--- src/rtl/b_bop_arb_pkg.sv ---
// Shared constants, FSM encoding and helpers for the b_bop round-robin arbiter.
package b_bop_arb_pkg;

  localparam int DATA_W   = 32;
  localparam int LUT_W    = 8;
  localparam int NREQ_DEF = 2;
  localparam int NREQ_MAX = 8;

  typedef enum logic {
    EMPTY = 1'b0,
    FULL  = 1'b1
  } state_e;

  function automatic logic [DATA_W-1:0] slice_word(input logic [NREQ_MAX*DATA_W-1:0] bus,
                                                   input int idx);
    return bus[idx*DATA_W +: DATA_W];
  endfunction

  function automatic logic [LUT_W-1:0] slice_lut(input logic [NREQ_MAX*LUT_W-1:0] bus,
                                                 input int idx);
    return bus[idx*LUT_W +: LUT_W];
  endfunction

  // One-hot pick of the first valid requester at or after ptr, wrapping modulo n.
  function automatic logic [NREQ_MAX-1:0] rr_pick(input logic [NREQ_MAX-1:0] valid,
                                                  input logic [2:0] ptr,
                                                  input int n);
    logic [NREQ_MAX-1:0] grant;
    logic found;
    int idx;
    grant = '0;
    found = 1'b0;
    for (int off = 0; off < NREQ_MAX; off++) begin
      idx = (int'(ptr) + off) % n;
      if (off < n && !found && valid[idx[2:0]]) begin
        grant[idx[2:0]] = 1'b1;
        found = 1'b1;
      end
    end
    return grant;
  endfunction

endpackage

--- src/rtl/b_bop.sv ---
// Bit-wise ternary LUT: each result bit indexes lut with {rd, rs1, rs2} at that position.
module b_bop
  import b_bop_arb_pkg::*;
(
  input  logic [DATA_W-1:0] rd,
  input  logic [DATA_W-1:0] rs1,
  input  logic [DATA_W-1:0] rs2,
  input  logic [LUT_W-1:0]  lut,
  output logic [DATA_W-1:0] result
);

  always_comb begin
    result = '0;
    for (int k = 0; k < DATA_W; k++) begin
      result[k] = lut[{rd[k], rs1[k], rs2[k]}];
    end
  end

endmodule

--- src/rtl/b_bop_arb.sv ---
// Round-robin arbiter sharing one b_bop datapath between NREQ requesters,
// with a one-entry output register that can drain and refill in the same cycle.
module b_bop_arb
  import b_bop_arb_pkg::*;
#(
  parameter int NREQ = NREQ_DEF,
  parameter int IDW  = $clog2(NREQ)
) (
  input  logic                   clock,
  input  logic                   reset,
  input  logic [NREQ-1:0]        req_valid,
  output logic [NREQ-1:0]        req_ready,
  input  logic [NREQ*DATA_W-1:0] req_rd,
  input  logic [NREQ*DATA_W-1:0] req_rs1,
  input  logic [NREQ*DATA_W-1:0] req_rs2,
  input  logic [NREQ*LUT_W-1:0]  req_lut,
  output logic [NREQ-1:0]        rsp_valid,
  input  logic [NREQ-1:0]        rsp_ready,
  output logic [DATA_W-1:0]      rsp_result
);

  state_e state, state_next;

  logic [IDW-1:0]             out_id, rr_ptr, grant_id;
  logic [DATA_W-1:0]          out_result, bop_result;
  logic [DATA_W-1:0]          sel_rd, sel_rs1, sel_rs2;
  logic [LUT_W-1:0]           sel_lut;
  logic [NREQ_MAX*DATA_W-1:0] rd_ext, rs1_ext, rs2_ext;
  logic [NREQ_MAX*LUT_W-1:0]  lut_ext;
  logic [NREQ_MAX-1:0]        valid_ext, grant_ext;
  logic [2:0]                 ptr_ext;
  logic [NREQ-1:0]            grant;
  logic                       out_full, drain, can_accept, accept;

  // Widen the flattened buses to the package's fixed maximum so the helpers stay generic.
  always_comb begin
    rd_ext    = '0;
    rs1_ext   = '0;
    rs2_ext   = '0;
    lut_ext   = '0;
    valid_ext = '0;
    ptr_ext   = '0;
    rd_ext[NREQ*DATA_W-1:0]  = req_rd;
    rs1_ext[NREQ*DATA_W-1:0] = req_rs1;
    rs2_ext[NREQ*DATA_W-1:0] = req_rs2;
    lut_ext[NREQ*LUT_W-1:0]  = req_lut;
    valid_ext[NREQ-1:0]      = req_valid;
    ptr_ext[IDW-1:0]         = rr_ptr;
  end

  assign grant_ext = rr_pick(valid_ext, ptr_ext, NREQ);
  assign grant     = grant_ext[NREQ-1:0];

  always_comb begin
    grant_id = '0;
    for (int i = 0; i < NREQ; i++) begin
      if (grant[i]) grant_id = IDW'(i);
    end
  end

  assign sel_rd  = slice_word(rd_ext, int'(grant_id));
  assign sel_rs1 = slice_word(rs1_ext, int'(grant_id));
  assign sel_rs2 = slice_word(rs2_ext, int'(grant_id));
  assign sel_lut = slice_lut(lut_ext, int'(grant_id));

  b_bop u_bop (
    .rd     (sel_rd),
    .rs1    (sel_rs1),
    .rs2    (sel_rs2),
    .lut    (sel_lut),
    .result (bop_result)
  );

  // Reset also masks the ready path so nothing appears accepted while it is held.
  assign out_full   = (state == FULL);
  assign drain      = out_full & rsp_ready[out_id];
  assign can_accept = (~out_full | drain) & ~reset;
  assign accept     = (|grant) & can_accept;
  assign req_ready  = grant & {NREQ{can_accept}};

  always_comb begin
    state_next = state;
    case (state)
      EMPTY:   if (accept) state_next = FULL;
      FULL:    if (accept) state_next = FULL;
               else if (drain) state_next = EMPTY;
      default: state_next = EMPTY;
    endcase
  end

  always_ff @(posedge clock or posedge reset) begin
    if (reset) state <= EMPTY;
    else       state <= state_next;
  end

  always_ff @(posedge clock or posedge reset) begin
    if (reset) begin
      out_result <= '0;
      out_id     <= '0;
      rr_ptr     <= '0;
    end else if (accept) begin
      out_result <= bop_result;
      out_id     <= grant_id;
      rr_ptr     <= (grant_id == IDW'(NREQ-1)) ? '0 : grant_id + 1'b1;
    end
  end

  always_comb begin
    rsp_valid = '0;
    for (int i = 0; i < NREQ; i++) begin
      rsp_valid[i] = out_full & (out_id == IDW'(i));
    end
  end

  assign rsp_result = out_result;

endmodule

--- config.mk ---
export PLATFORM = asap7
export DESIGN_NAME = b_bop_arb
export DESIGN_NICKNAME = d
export VERILOG_FILES = /design/src/rtl/b_bop_arb_pkg.sv /design/src/rtl/b_bop.sv /design/src/rtl/b_bop_arb.sv
export SDC_FILE = /design/constraint.sdc
export NUM_CORES = 1
export LEC_CHECK = 0
export BUFFER_PORTS_ARGS = -buffer_cell BUFx3_ASAP7_75t_R
export CAP_MARGIN = 20
export CORE_MARGIN = 3
export CORE_UTILIZATION = 55
export CORNER = BC
export DETAILED_ROUTE_END_ITERATION = 7
export GPL_TIMING_DRIVEN = 0
export HOLD_SLACK_MARGIN = 6.0
export PLACE_DENSITY = 0.84
export SETUP_SLACK_MARGIN = 10.0
export SYNTH_ARGS = -nofsm -noshare
export SYNTH_HDL_FRONTEND = slang
export SYNTH_HIERARCHICAL = 1
export SYNTH_MINIMUM_KEEP_SIZE = 0
export SYNTH_SLANG_ARGS = --single-unit
--- constraint.sdc ---
# times in ps, capacitances in fF
create_clock -name clock -period 560 [get_ports clock]
set_input_delay 112 -clock clock [delete_from_list [all_inputs] [get_ports clock]]
set_output_delay 112 -clock clock [all_outputs]
set_load 3 [all_outputs]
==> impl_metrics.json, run 1 <==
{
  "worst_r2r_startpoint": "rr_ptr",
  "yosys.cell_types.count": 25,
  "post_synth_xor_area_fraction_pct": 0,
  "synthCells": 1010,
  "hpwl_um": 3170,
  "peak_vdd_ir_mv": 2.86,
  "post_synth.cell_area_avg_um2": 0.109,
  "ctsRootBufferMaster": "BUFx4_ASAP7_75t_R",
  "critical_path_class": "in2reg",
  "critical_path.reg2reg.endpoint": "rsp_result[13]",
  "area_share_of_fa_ha_maj_cells_after_synthesis_pct": 0,
  "cts_resized": 0,
  "path_buf_inv": 6,
  "tritoncts_buffers": 5,
  "startpoint_type": "input pin",
  "leakage_component_of_the_power_nw": 85.9,
  "dr.pass1.iters": 4,
  "critical_path_cell_count": 14,
  "grt_busiest_layer": "M2",
  "fp.coreArea_um2": 194,
  "dpl.cell_count": 1394,
  "grt_setup_unrepaired": "false",
  "detailroute.via_count": 10700,
  "route.detailed.wl_per_inst_um": 2.68,
  "buffer_count_from_post_cts_setup_fixing": 0,
  "finalSetupTns_ps": 0,
  "gr_util_m3_pct": 19.0,
  "synth-seq-area-share_pct": 12.0,
  "worstPathCellList": "BUFx3 > INVx3 > OAI21x1 > BUFx2 > AO21x1 > BUFx6f > BUFx12f > NAND2x1 > OA211x2 > OR3x1 > NAND2x2 > INVx1 > OA211x2 > AOI221x1",
  "routed_wl_um": 3760,
  "tightest_slew_ps": 106,
  "layout.cell_area.non_filler_um2": 138,
  "timing.critical_path.from": "req_valid[0]",
  "slew_viol_final": 0,
  "final_hold_viol_count": 0,
  "floorplan.initialDensity_pct": 56.9,
  "antenna-diode-count": 0,
  "placement.io_buffers": 248,
  "holdCritPathClass": "reg2reg",
  "fin_skew_ps": 2.41,
  "cts_htree_levels": 2,
  "max_capacitance_violation_total": 0,
  "setup-violations-final": 0,
  "die_height_um": 20.2,
  "run_status": "completed",
  "floorplan.die.width_um": 20.2,
  "clkSlewWorstSetupHoldPaths_ps": 15,
  "category_of_the_worst_setup_path_capture_point": "flop",
  "drc": 0,
  "worst_ep_required_time_ps": 588,
  "max-clock-path-buffers": 2,
  "postSynthRegisterBits": 35,
  "hold_ws_ps": 53.9,
  "max_freq_mhz": 2860,
  "global_route_overflow": 0,
  "global_route_wire_length_before_repair_um": 5390,
  "grt_use_m2_pct": 20.2,
  "groute.layer.m4.usage_pct": 7.15,
  "post_cts_hold_buffer_count": 0,
  "fp.dieArea_um2": 407,
  "synth_area_um2": 110,
  "cell_class_contributing_the_biggest_share_of_worst_path_delay": "compound AO/OA/AOI/OAI gates",
  "placedInstanceArea_um2": 137,
  "setup.reg_to_reg.worst_slack_ps": 243,
  "period_needed_ps": 350,
  "holdPathEnd": "rsp_result[3]",
  "layout.cells.most_common": "OA211x2_ASAP7_75t_R",
  "fraction_of_final_layout_cells_with_drive_strength_greater_than_1_pct": 58.2,
  "cp_data_arrival_time_ps": 378,
  "cts_tree": "built",
  "final_cells": 1402,
  "share_of_the_clock_period_used_by_the_worst_path_after_layout_pct": 62.4,
  "drt-initial-drc-count": 378,
  "timing.hold.worst_path_depth": 2,
  "critical-path-top-cell-by-count": "OA211x2_ASAP7_75t_R",
  "clock_latency_at_the_later_pin_of_the_worst_skew_pair_ps": 42,
  "area.growth.synth_to_final_pct": 24.5,
  "combinational_family_with_the_most_area_after_synthesis": "compound AO/OA/AOI/OAI gates",
  "row_count": 51,
  "grt_max_degree": 45,
  "synth_warnings": 33,
  "powerDensity_nw_per_um2": 9550,
  "reg2reg_depth": 13,
  "layout.nets": 1513,
  "boundaryPins": 250,
  "clkSinkCount": 35,
  "post_synth_and_or_nand_nor_area_fraction_pct": 22.6,
  "grt_usage_pct": 10.5,
  "worst-path-max-fanout": 10,
  "place.gp.congestion": 0.611,
  "ant_nets": 0,
  "max_stage_delay_ps": 29,
  "vias_in_the_first_global_route": 9543,
  "timing.slew.headroom_pct": 66.8,
  "compound_gate_fraction_of_synth_area_pct": 46.2,
  "detail_route.vias_per_cell": 7.60,
  "mostFrequentLayoutCells": "OA211x2_ASAP7_75t_R, BUFx3_ASAP7_75t_R, INVx1_ASAP7_75t_R, NAND2x1_ASAP7_75t_R, AO21x1_ASAP7_75t_R",
  "power.total_mw": 1.31,
  "crit_path_top_delay_cell": "BUFx2_ASAP7_75t_R",
  "min-delay-start": "rsp_result[3]"
}
cells in the mapped netlist:
| library cell | count | area share (%) |
|---|---|---|
| AOI221x1_ASAP7_75t_R | 33 | 6.1 |
| OA31x2_ASAP7_75t_R | 1 | 0.20 |
| AND2x2_ASAP7_75t_R | 36 | 2.9 |
| AO211x2_ASAP7_75t_R | 1 | 0.21 |
| BUFx3_ASAP7_75t_R | 15 | 1.2 |
| INVx2_ASAP7_75t_R | 2 | 0.11 |
| BUFx6f_ASAP7_75t_R | 39 | 5.1 |
| AOI21x1_ASAP7_75t_R | 1 | 0.11 |
| NOR2x1_ASAP7_75t_R | 3 | 0.24 |
| OA21x2_ASAP7_75t_R | 33 | 3.0 |
| NOR2x2_ASAP7_75t_R | 1 | 0.13 |
| AND3x1_ASAP7_75t_R | 1 | 0.079 |
| BUFx12f_ASAP7_75t_R | 12 | 2.9 |
| BUFx4f_ASAP7_75t_R | 5 | 0.53 |
| INVx1_ASAP7_75t_R | 134 | 5.3 |
| OAI21x1_ASAP7_75t_R | 1 | 0.11 |
| BUFx2_ASAP7_75t_R | 60 | 4.0 |
| INVx3_ASAP7_75t_R | 1 | 0.066 |
| TIEHIx1_ASAP7_75t_R | 1 | 0.040 |
| OA211x2_ASAP7_75t_R | 265 | 28 |
| OR3x1_ASAP7_75t_R | 64 | 5.1 |
| AO21x1_ASAP7_75t_R | 106 | 8.4 |
| DFFASRHQNx1_ASAP7_75t_R | 35 | 12 |
| NAND2x2_ASAP7_75t_R | 30 | 4.0 |
| NAND2x1_ASAP7_75t_R | 130 | 10 |
cell type report:
class	count	area (µm²)
Buffer	131	15.1
Inverter	137	6.05
Sequential cell	35	13.3
Fill cell	1193	56.6
Multi-Input combinational cell	706	76.0
Tap cell	102	2.97
Timing Repair Buffer	248	21.7
Clock buffer	8	0.933
Tie cell	35	1.53
flip-flops by register name, indices dropped and copies added (netlist names):
register and count:
rsp_result 32, out_full 1, out_id 1, rr_ptr 1
per-stage QoR:
stage / setup slack, ps / utilization (%)
2_1_floorplan: 223 / -
3_3_place_gp: 173 / 70.4
3_5_place_dp: 172 / 70.4
4_1_cts: 216 / 70.9
5_1_grt: 206 / 70.9
6_report: 210 / 70.9
cells by family after synthesis:
| kind of cell | after synthesis |
|---|---|
| AO/OA/AOI/OAI | 441 |
| buffers and inverters | 268 |
| flip-flops | 35 |
| other | 1 |
| AND/OR/NAND/NOR | 265 |
how the worst max path moves through the flow:
stage / to / slack (ps)
2_1_floorplan: rsp_result[3] / 223
3_3_place_gp: rsp_result[13] / 173
3_5_place_dp: rsp_result[13] / 172
4_1_cts: rsp_result[13] / 216
5_1_grt: rsp_result[13] / 206
6_report: rsp_result[13] / 210
per-layer routing:
| layer | share of wire (%) | up-vias | wire, µm |
|---|---|---|---|
| M1 | - | 4142 | - |
| M2 | 31 | 5452 | 1180 |
| M3 | 42 | 904 | 1590 |
| M4 | 18 | 164 | 685 |
| M5 | 8.3 | 0 | 312 |
| M6 | 0 | 0 | 0 |
| M7 | 0 | - | 0 |
report_power, final:
group	switching (mW)	internal, mW	total [mW]
clock network	0.0316	0.0396	0.0711
registers	0.0454	0.167	0.212
logic	0.501	0.529	1.03
total	0.578	0.735	1.31
worst min-delay path, stage by stage, from the launching register on:
cell                     delay [ps]
DFFASRHQNx1_ASAP7_75t_R          44
OA21x2_ASAP7_75t_R               15
AOI221x1_ASAP7_75t_R              7
Note: power is estimated with default switching activity, not from simulation.
==> run 2: changes to the inputs <==
CORE_UTILIZATION = 50   (was 55)
PLACE_DENSITY = 0.81   (was 0.84)
clock period = 280 ps   (was 560 ps; I/O delays follow)
==> run 2 against run 1 <==
  * Sequential power grew 100%
  * The flow now finishes with violations (setup timing)
  * First-iteration DRC count shrank 19%
  * Setup slack lost 230 ps
==> impl_metrics.json, run 2 (synthesis results as in run 1) <==
{
  "run_status": "complete, but fails checks",
  "failed_checks": "setup timing",
  "floorplan.initialDensity_pct": 51.2,
  "final_hold_viol_count": 0,
  "hpwl_um": 3220,
  "worstPathCellList": "INVx2 > OAI21x1 > BUFx6f > AO21x1 > BUFx6f > BUFx12f > NAND2x2 > OA211x2 > OR3x1 > NAND2x2 > INVx1 > OA211x2 > AOI221x1",
  "routed_wl_um": 3840,
  "area.growth.synth_to_final_pct": 26.5,
  "setup-violations-final": 32,
  "worst-path-max-fanout": 6,
  "share_of_the_clock_period_used_by_the_worst_path_after_layout_pct": 106,
  "boundaryPins": 250,
  "ctsRootBufferMaster": "BUFx4_ASAP7_75t_R",
  "global_route_overflow": 0,
  "layout.nets": 1523,
  "powerDensity_nw_per_um2": 19100,
  "flip_flop_count_of_the_largest_register_all_copies_and_words_added": 32,
  "row_count": 54,
  "route.detailed.wl_per_inst_um": 2.71,
  "layout_setup_ws_ps": -18.2,
  "antenna-diode-count": 0,
  "placement.io_buffers": 248,
  "holdCritPathClass": "in2reg",
  "finalCoreUtilization_pct": 64.8,
  "crit_path_top_delay_cell": "DFFASRHQNx1_ASAP7_75t_R",
  "cts_htree_levels": 2,
  "drt-initial-drc-count": 307,
  "max_capacitance_violation_total": 0,
  "detailroute.via_count": 10800,
  "cell_class_contributing_the_biggest_share_of_worst_path_delay": "compound AO/OA/AOI/OAI gates",
  "highest-signal-layer": "M7",
  "floorplan.die.width_um": 20.9,
  "grt_usage_pct": 10.0,
  "detail_route.vias_per_cell": 7.64,
  "fraction_of_final_layout_cells_with_drive_strength_greater_than_1_pct": 59.5,
  "critical_path_class": "reg2reg",
  "tritoncts_buffers": 5,
  "path_buf_inv": 5,
  "tightest_slew_ps": 96.1,
  "startpoint_type": "flop",
  "category_of_the_worst_setup_path_capture_point": "flop",
  "fin_skew_ps": 2.08,
  "timing.slew.headroom_pct": 70.0,
  "mostFrequentLayoutCells": "BUFx3_ASAP7_75t_R, OA211x2_ASAP7_75t_R, INVx1_ASAP7_75t_R, NAND2x1_ASAP7_75t_R, AO21x1_ASAP7_75t_R",
  "fp.coreArea_um2": 216,
  "final_cells": 1418,
  "layout.cell_area.non_filler_um2": 140,
  "max_freq_mhz": 3350,
  "global_route_wire_length_before_repair_um": 5480,
  "leakage_component_of_the_power_nw": 87.9,
  "m3_length_um": 1610,
  "max_stage_delay_ps": 47,
  "dr.pass1.iters": 4,
  "fp.dieArea_um2": 435,
  "place.gp.congestion": 0.612,
  "slew_viol_final": 0,
  "placedInstanceArea_um2": 137,
  "clkSinkCount": 35,
  "max-clock-path-buffers": 2,
  "m4_wire_len_um": 733,
  "peak_vdd_ir_mv": 7.91,
  "post_cts_hold_buffer_count": 0,
  "wirelength_m2_um": 1200,
  "clock_latency_at_the_later_pin_of_the_worst_skew_pair_ps": 42,
  "layout.cells.most_common": "BUFx3_ASAP7_75t_R",
  "die_height_um": 20.9,
  "ant_nets": 0,
  "drc": 0,
  "vias_in_the_first_global_route": 9528,
  "worst_ep_required_time_ps": 309,
  "cp_data_arrival_time_ps": 327,
  "grt_setup_unrepaired": "true",
  "period_needed_ps": 298,
  "finalSetupTns_ps": -456,
  "dpl.cell_count": 1400,
  "grt_max_degree": 45,
  "clkSlewWorstSetupHoldPaths_ps": 16,
  "cts_tree": "built"
}
==> run 2: per-layer routing <==
metal  vias up  GRT usage (%)
M1        4162              -
M2        5613           19.8
M3         892           17.9
M4         155           7.30
M5           4           4.63
M6           2              0
M7           -              0
==> run 2: final timing paths <==
| check | from | to | slack (ps) | cells after the start |
|---|---|---|---|---|
| min in group asynchronous | reset | rsp_result[8] | 58 | 3 |
| max in group asynchronous | reset | rsp_result[9] | 196 | 3 |
| setup reg to reg | rr_ptr | rsp_result[13] | -18 | 13 |
| hold / removal | reset | rsp_result[21] | 43 | 3 |
| setup / recovery | rr_ptr | rsp_result[13] | -18 | 13 |
| hold reg to reg | rsp_result[21] | rsp_result[21] | 54 | 2 |
==> run 2: report_power, final <==
group | internal, mW | total, mW | switching [mW]
clock | 0.0757 | 0.139 | 0.0634
sequential | 0.334 | 0.424 | 0.0905
combinational | 1.09 | 2.11 | 1.02
total | 1.50 | 2.67 | 1.17
==> run 2: area by class of cell <==
type                            count  area, µm²
Buffer                            131       15.7
Clock buffer                        8      0.889
Fill cell                        1249       76.0
Inverter                          137       6.17
Multi-Input combinational cell    706       76.3
Sequential cell                    35       13.3
Tap cell                          108       3.15
Tie cell                           35       1.53
Timing Repair Buffer              258       22.7
==> run 2: stage by stage <==
step / total power [mW] / hold slack, ps / setup WS [ps]
after floorplan: 2.07 / 51.1 / 8.53
after global placement: 2.47 / 52.8 / -47.5
after detailed placement: 2.50 / 53.7 / -48.9
after CTS: 2.66 / 42.7 / -19.6
after global routing: 2.77 / 43.2 / -24.3
final: 2.67 / 43.2 / -18.2
==> run 2: timing repair <==
item | in CTS | in global routing
setup buffers | 6 | 1
endpoints found under the setup margin | 32 | 33
pin swaps | 35 | 6
gates resized for setup | 19 | 4
gates cloned | 3 | 0
==> run 2: tightest hold or removal path, delay by kind of cell <==
family / cells / cell delay, ps
AOI/OAI and AO/OA: 2 / 25
buffers and inverters: 1 / 15
==> run 3: changes to the inputs <==
MAX_ROUTING_LAYER = M5   (was default)
==> run 3 against run 2 <==
  * The flow still finishes with violations (setup timing)
  * Sequential power hardly changed
  * Global-route usage is 3.0 points higher
  * First-iteration DRC count is 19% higher
  * Via count is 0.92% lower
  * Critical path depth stayed put
  * Setup slack worse by 0.60 ps
  * Non-clock buffer count stayed put
  * Register-to-register slack hardly changed
==> impl_metrics.json, run 3 (synthesis results as in run 1) <==
{
  "critical_path.reg2reg.endpoint": "rsp_result[13]",
  "ant_nets": 0,
  "global_route_overflow": 0,
  "drc": 0,
  "powerDensity_nw_per_um2": 19100,
  "max_capacitance_violation_total": 0,
  "timing.slew.headroom_pct": 69.9,
  "max_freq_mhz": 3350,
  "layout.nets": 1523,
  "reg2reg_depth": 13,
  "mostFrequentLayoutCells": "BUFx3_ASAP7_75t_R, OA211x2_ASAP7_75t_R, INVx1_ASAP7_75t_R, NAND2x1_ASAP7_75t_R, AO21x1_ASAP7_75t_R",
  "layout_setup_ws_ps": -18.8,
  "worst_ep_required_time_ps": 308,
  "clkSinkCount": 35,
  "final_hold_viol_count": 0,
  "category_of_the_worst_setup_path_capture_point": "flop",
  "detailroute.via_count": 10700,
  "tightest_slew_ps": 96.5,
  "floorplan.initialDensity_pct": 51.2,
  "drt-initial-drc-count": 364,
  "holdCritPathClass": "in2reg",
  "cp_data_arrival_time_ps": 327,
  "die_height_um": 20.9,
  "finalSetupTns_ps": -499,
  "grt_max_degree": 45,
  "dr.pass1.iters": 4,
  "fp.dieArea_um2": 435,
  "fin_skew_ps": 2.42,
  "flip_flop_count_of_the_largest_register_all_copies_and_words_added": 32,
  "critical_path_class": "reg2reg",
  "detail_route.vias_per_cell": 7.57,
  "routed_wl_um": 3840,
  "timing.hold.worst_path_depth": 3,
  "boundaryPins": 250,
  "fraction_of_final_layout_cells_with_drive_strength_greater_than_1_pct": 59.5,
  "floorplan.die.width_um": 20.9,
  "period_needed_ps": 299,
  "fillers": 1249,
  "area.growth.synth_to_final_pct": 26.5,
  "row_count": 54,
  "global_route_wire_length_before_repair_um": 5500,
  "holdPathEnd": "rsp_result[21]",
  "setup-violations-final": 32,
  "post_cts_hold_buffer_count": 0,
  "hpwl_um": 3220,
  "route.detailed.wl_per_inst_um": 2.71,
  "place.gp.congestion": 0.676,
  "grt_setup_unrepaired": "true",
  "max-clock-path-buffers": 2,
  "share_of_the_clock_period_used_by_the_worst_path_after_layout_pct": 107,
  "clock_latency_at_the_later_pin_of_the_worst_skew_pair_ps": 42,
  "ctsRootBufferMaster": "BUFx4_ASAP7_75t_R",
  "worst_r2r_startpoint": "rr_ptr",
  "failed_checks": "setup timing",
  "cts_htree_levels": 2,
  "vias_in_the_first_global_route": 9464,
  "worst-path-max-fanout": 6,
  "power.total_mw": 2.67,
  "cts_tree": "built",
  "slew_viol_final": 0,
  "leakage_component_of_the_power_nw": 87.9,
  "setup.reg_to_reg.worst_slack_ps": -19,
  "layout.cells.most_common": "BUFx3_ASAP7_75t_R",
  "tritoncts_buffers": 5,
  "antenna-diode-count": 0,
  "peak_vdd_ir_mv": 7.93,
  "clkSlewWorstSetupHoldPaths_ps": 16,
  "startpoint_type": "flop",
  "run_status": "complete, but fails checks",
  "min-delay-start": "reset",
  "placement.io_buffers": 248,
  "grt_usage_pct": 13.1,
  "fp.coreArea_um2": 216
}
-- run 3: cell counts in the layout (fill, tap and decap cells not counted) --
Identical to the previous run, type by type.
-- run 3: final cells by class --
type / instances / area, µm² / area share, %
plain buffers: 131 / 15.7 / 11.3
clock buffers: 8 / 0.889 / 0.636
inverters: 137 / 6.17 / 4.41
multi-input cells: 706 / 76.3 / 54.6
flip-flops and latches: 35 / 13.3 / 9.49
well taps: 108 / 3.15 / 2.25
tie cells: 35 / 1.53 / 1.10
repair buffers: 258 / 22.7 / 16.2
-- run 3: how the worst max path moves through the flow --
| stage | depth (start not counted) | slack, ps | end | from |
|---|---|---|---|---|
| after detailed placement | 13 | -49 | rsp_result[13] | req_valid[0] |
| final | 13 | -19 | rsp_result[13] | rr_ptr |
| after floorplan | 13 | 9 | rsp_result[10] | rr_ptr |
| after global routing | 13 | -24 | rsp_result[13] | rr_ptr |
| after global placement | 13 | -48 | rsp_result[13] | req_valid[0] |
| after CTS | 13 | -20 | rsp_result[18] | rr_ptr |
-- run 3: through the flow --
step / cells / util, % / hold WS, ps / setup slack (ps) / cell area, µm²
6_report: 1418 / 64.8 / 43.3 / -18.8 / 140
5_1_grt: 1418 / 64.8 / 42.9 / -24.3 / 140
4_1_cts: 1417 / 64.7 / 42.7 / -19.7 / 140
3_5_place_dp: 1400 / 63.7 / 53.7 / -49.1 / 137
3_3_place_gp: 1400 / 63.7 / 52.8 / -47.7 / 137
2_1_floorplan: 1044 / - / 51.1 / 8.53 / 113
-- run 3: worst max-delay path, stage by stage (launching register included) --
cell and delay (ps):
DFFASRHQNx1_ASAP7_75t_R 47, INVx2_ASAP7_75t_R 17, OAI21x1_ASAP7_75t_R 26, BUFx6f_ASAP7_75t_R 21, AO21x1_ASAP7_75t_R 15, BUFx6f_ASAP7_75t_R 17, BUFx12f_ASAP7_75t_R 16, NAND2x2_ASAP7_75t_R 6
OA211x2_ASAP7_75t_R 25, OR3x1_ASAP7_75t_R 24, NAND2x2_ASAP7_75t_R 12, INVx1_ASAP7_75t_R 6, OA211x2_ASAP7_75t_R 28, AOI221x1_ASAP7_75t_R 12
-- run 3: per-layer routing --
| layer | track usage, % | wire [µm] | vias up |
|---|---|---|---|
| M7 | - | 0 | - |
| M4 | 6.75 | 686 | 147 |
| M5 | 3.69 | 252 | 0 |
| M2 | 20.4 | 1250 | 5555 |
| M6 | - | 0 | 0 |
| M3 | 18.6 | 1650 | 864 |
| M1 | - | - | 4162 |
-- run 3: repair_timing --
| item | CTS | global route |
|---|---|---|
| setup buffers | 6 | 1 |
| gates resized for setup | 19 | 4 |
| endpoints found under the setup margin | 32 | 33 |
| cloned | 3 | 0 |
| pin swaps | 35 | 6 |
-- run 3: power by group --
part	total [mW]	switching (mW)	internal, mW
Clock	0.140	0.0638	0.0758
Sequential	0.423	0.0898	0.334
Combinational	2.11	1.02	1.09
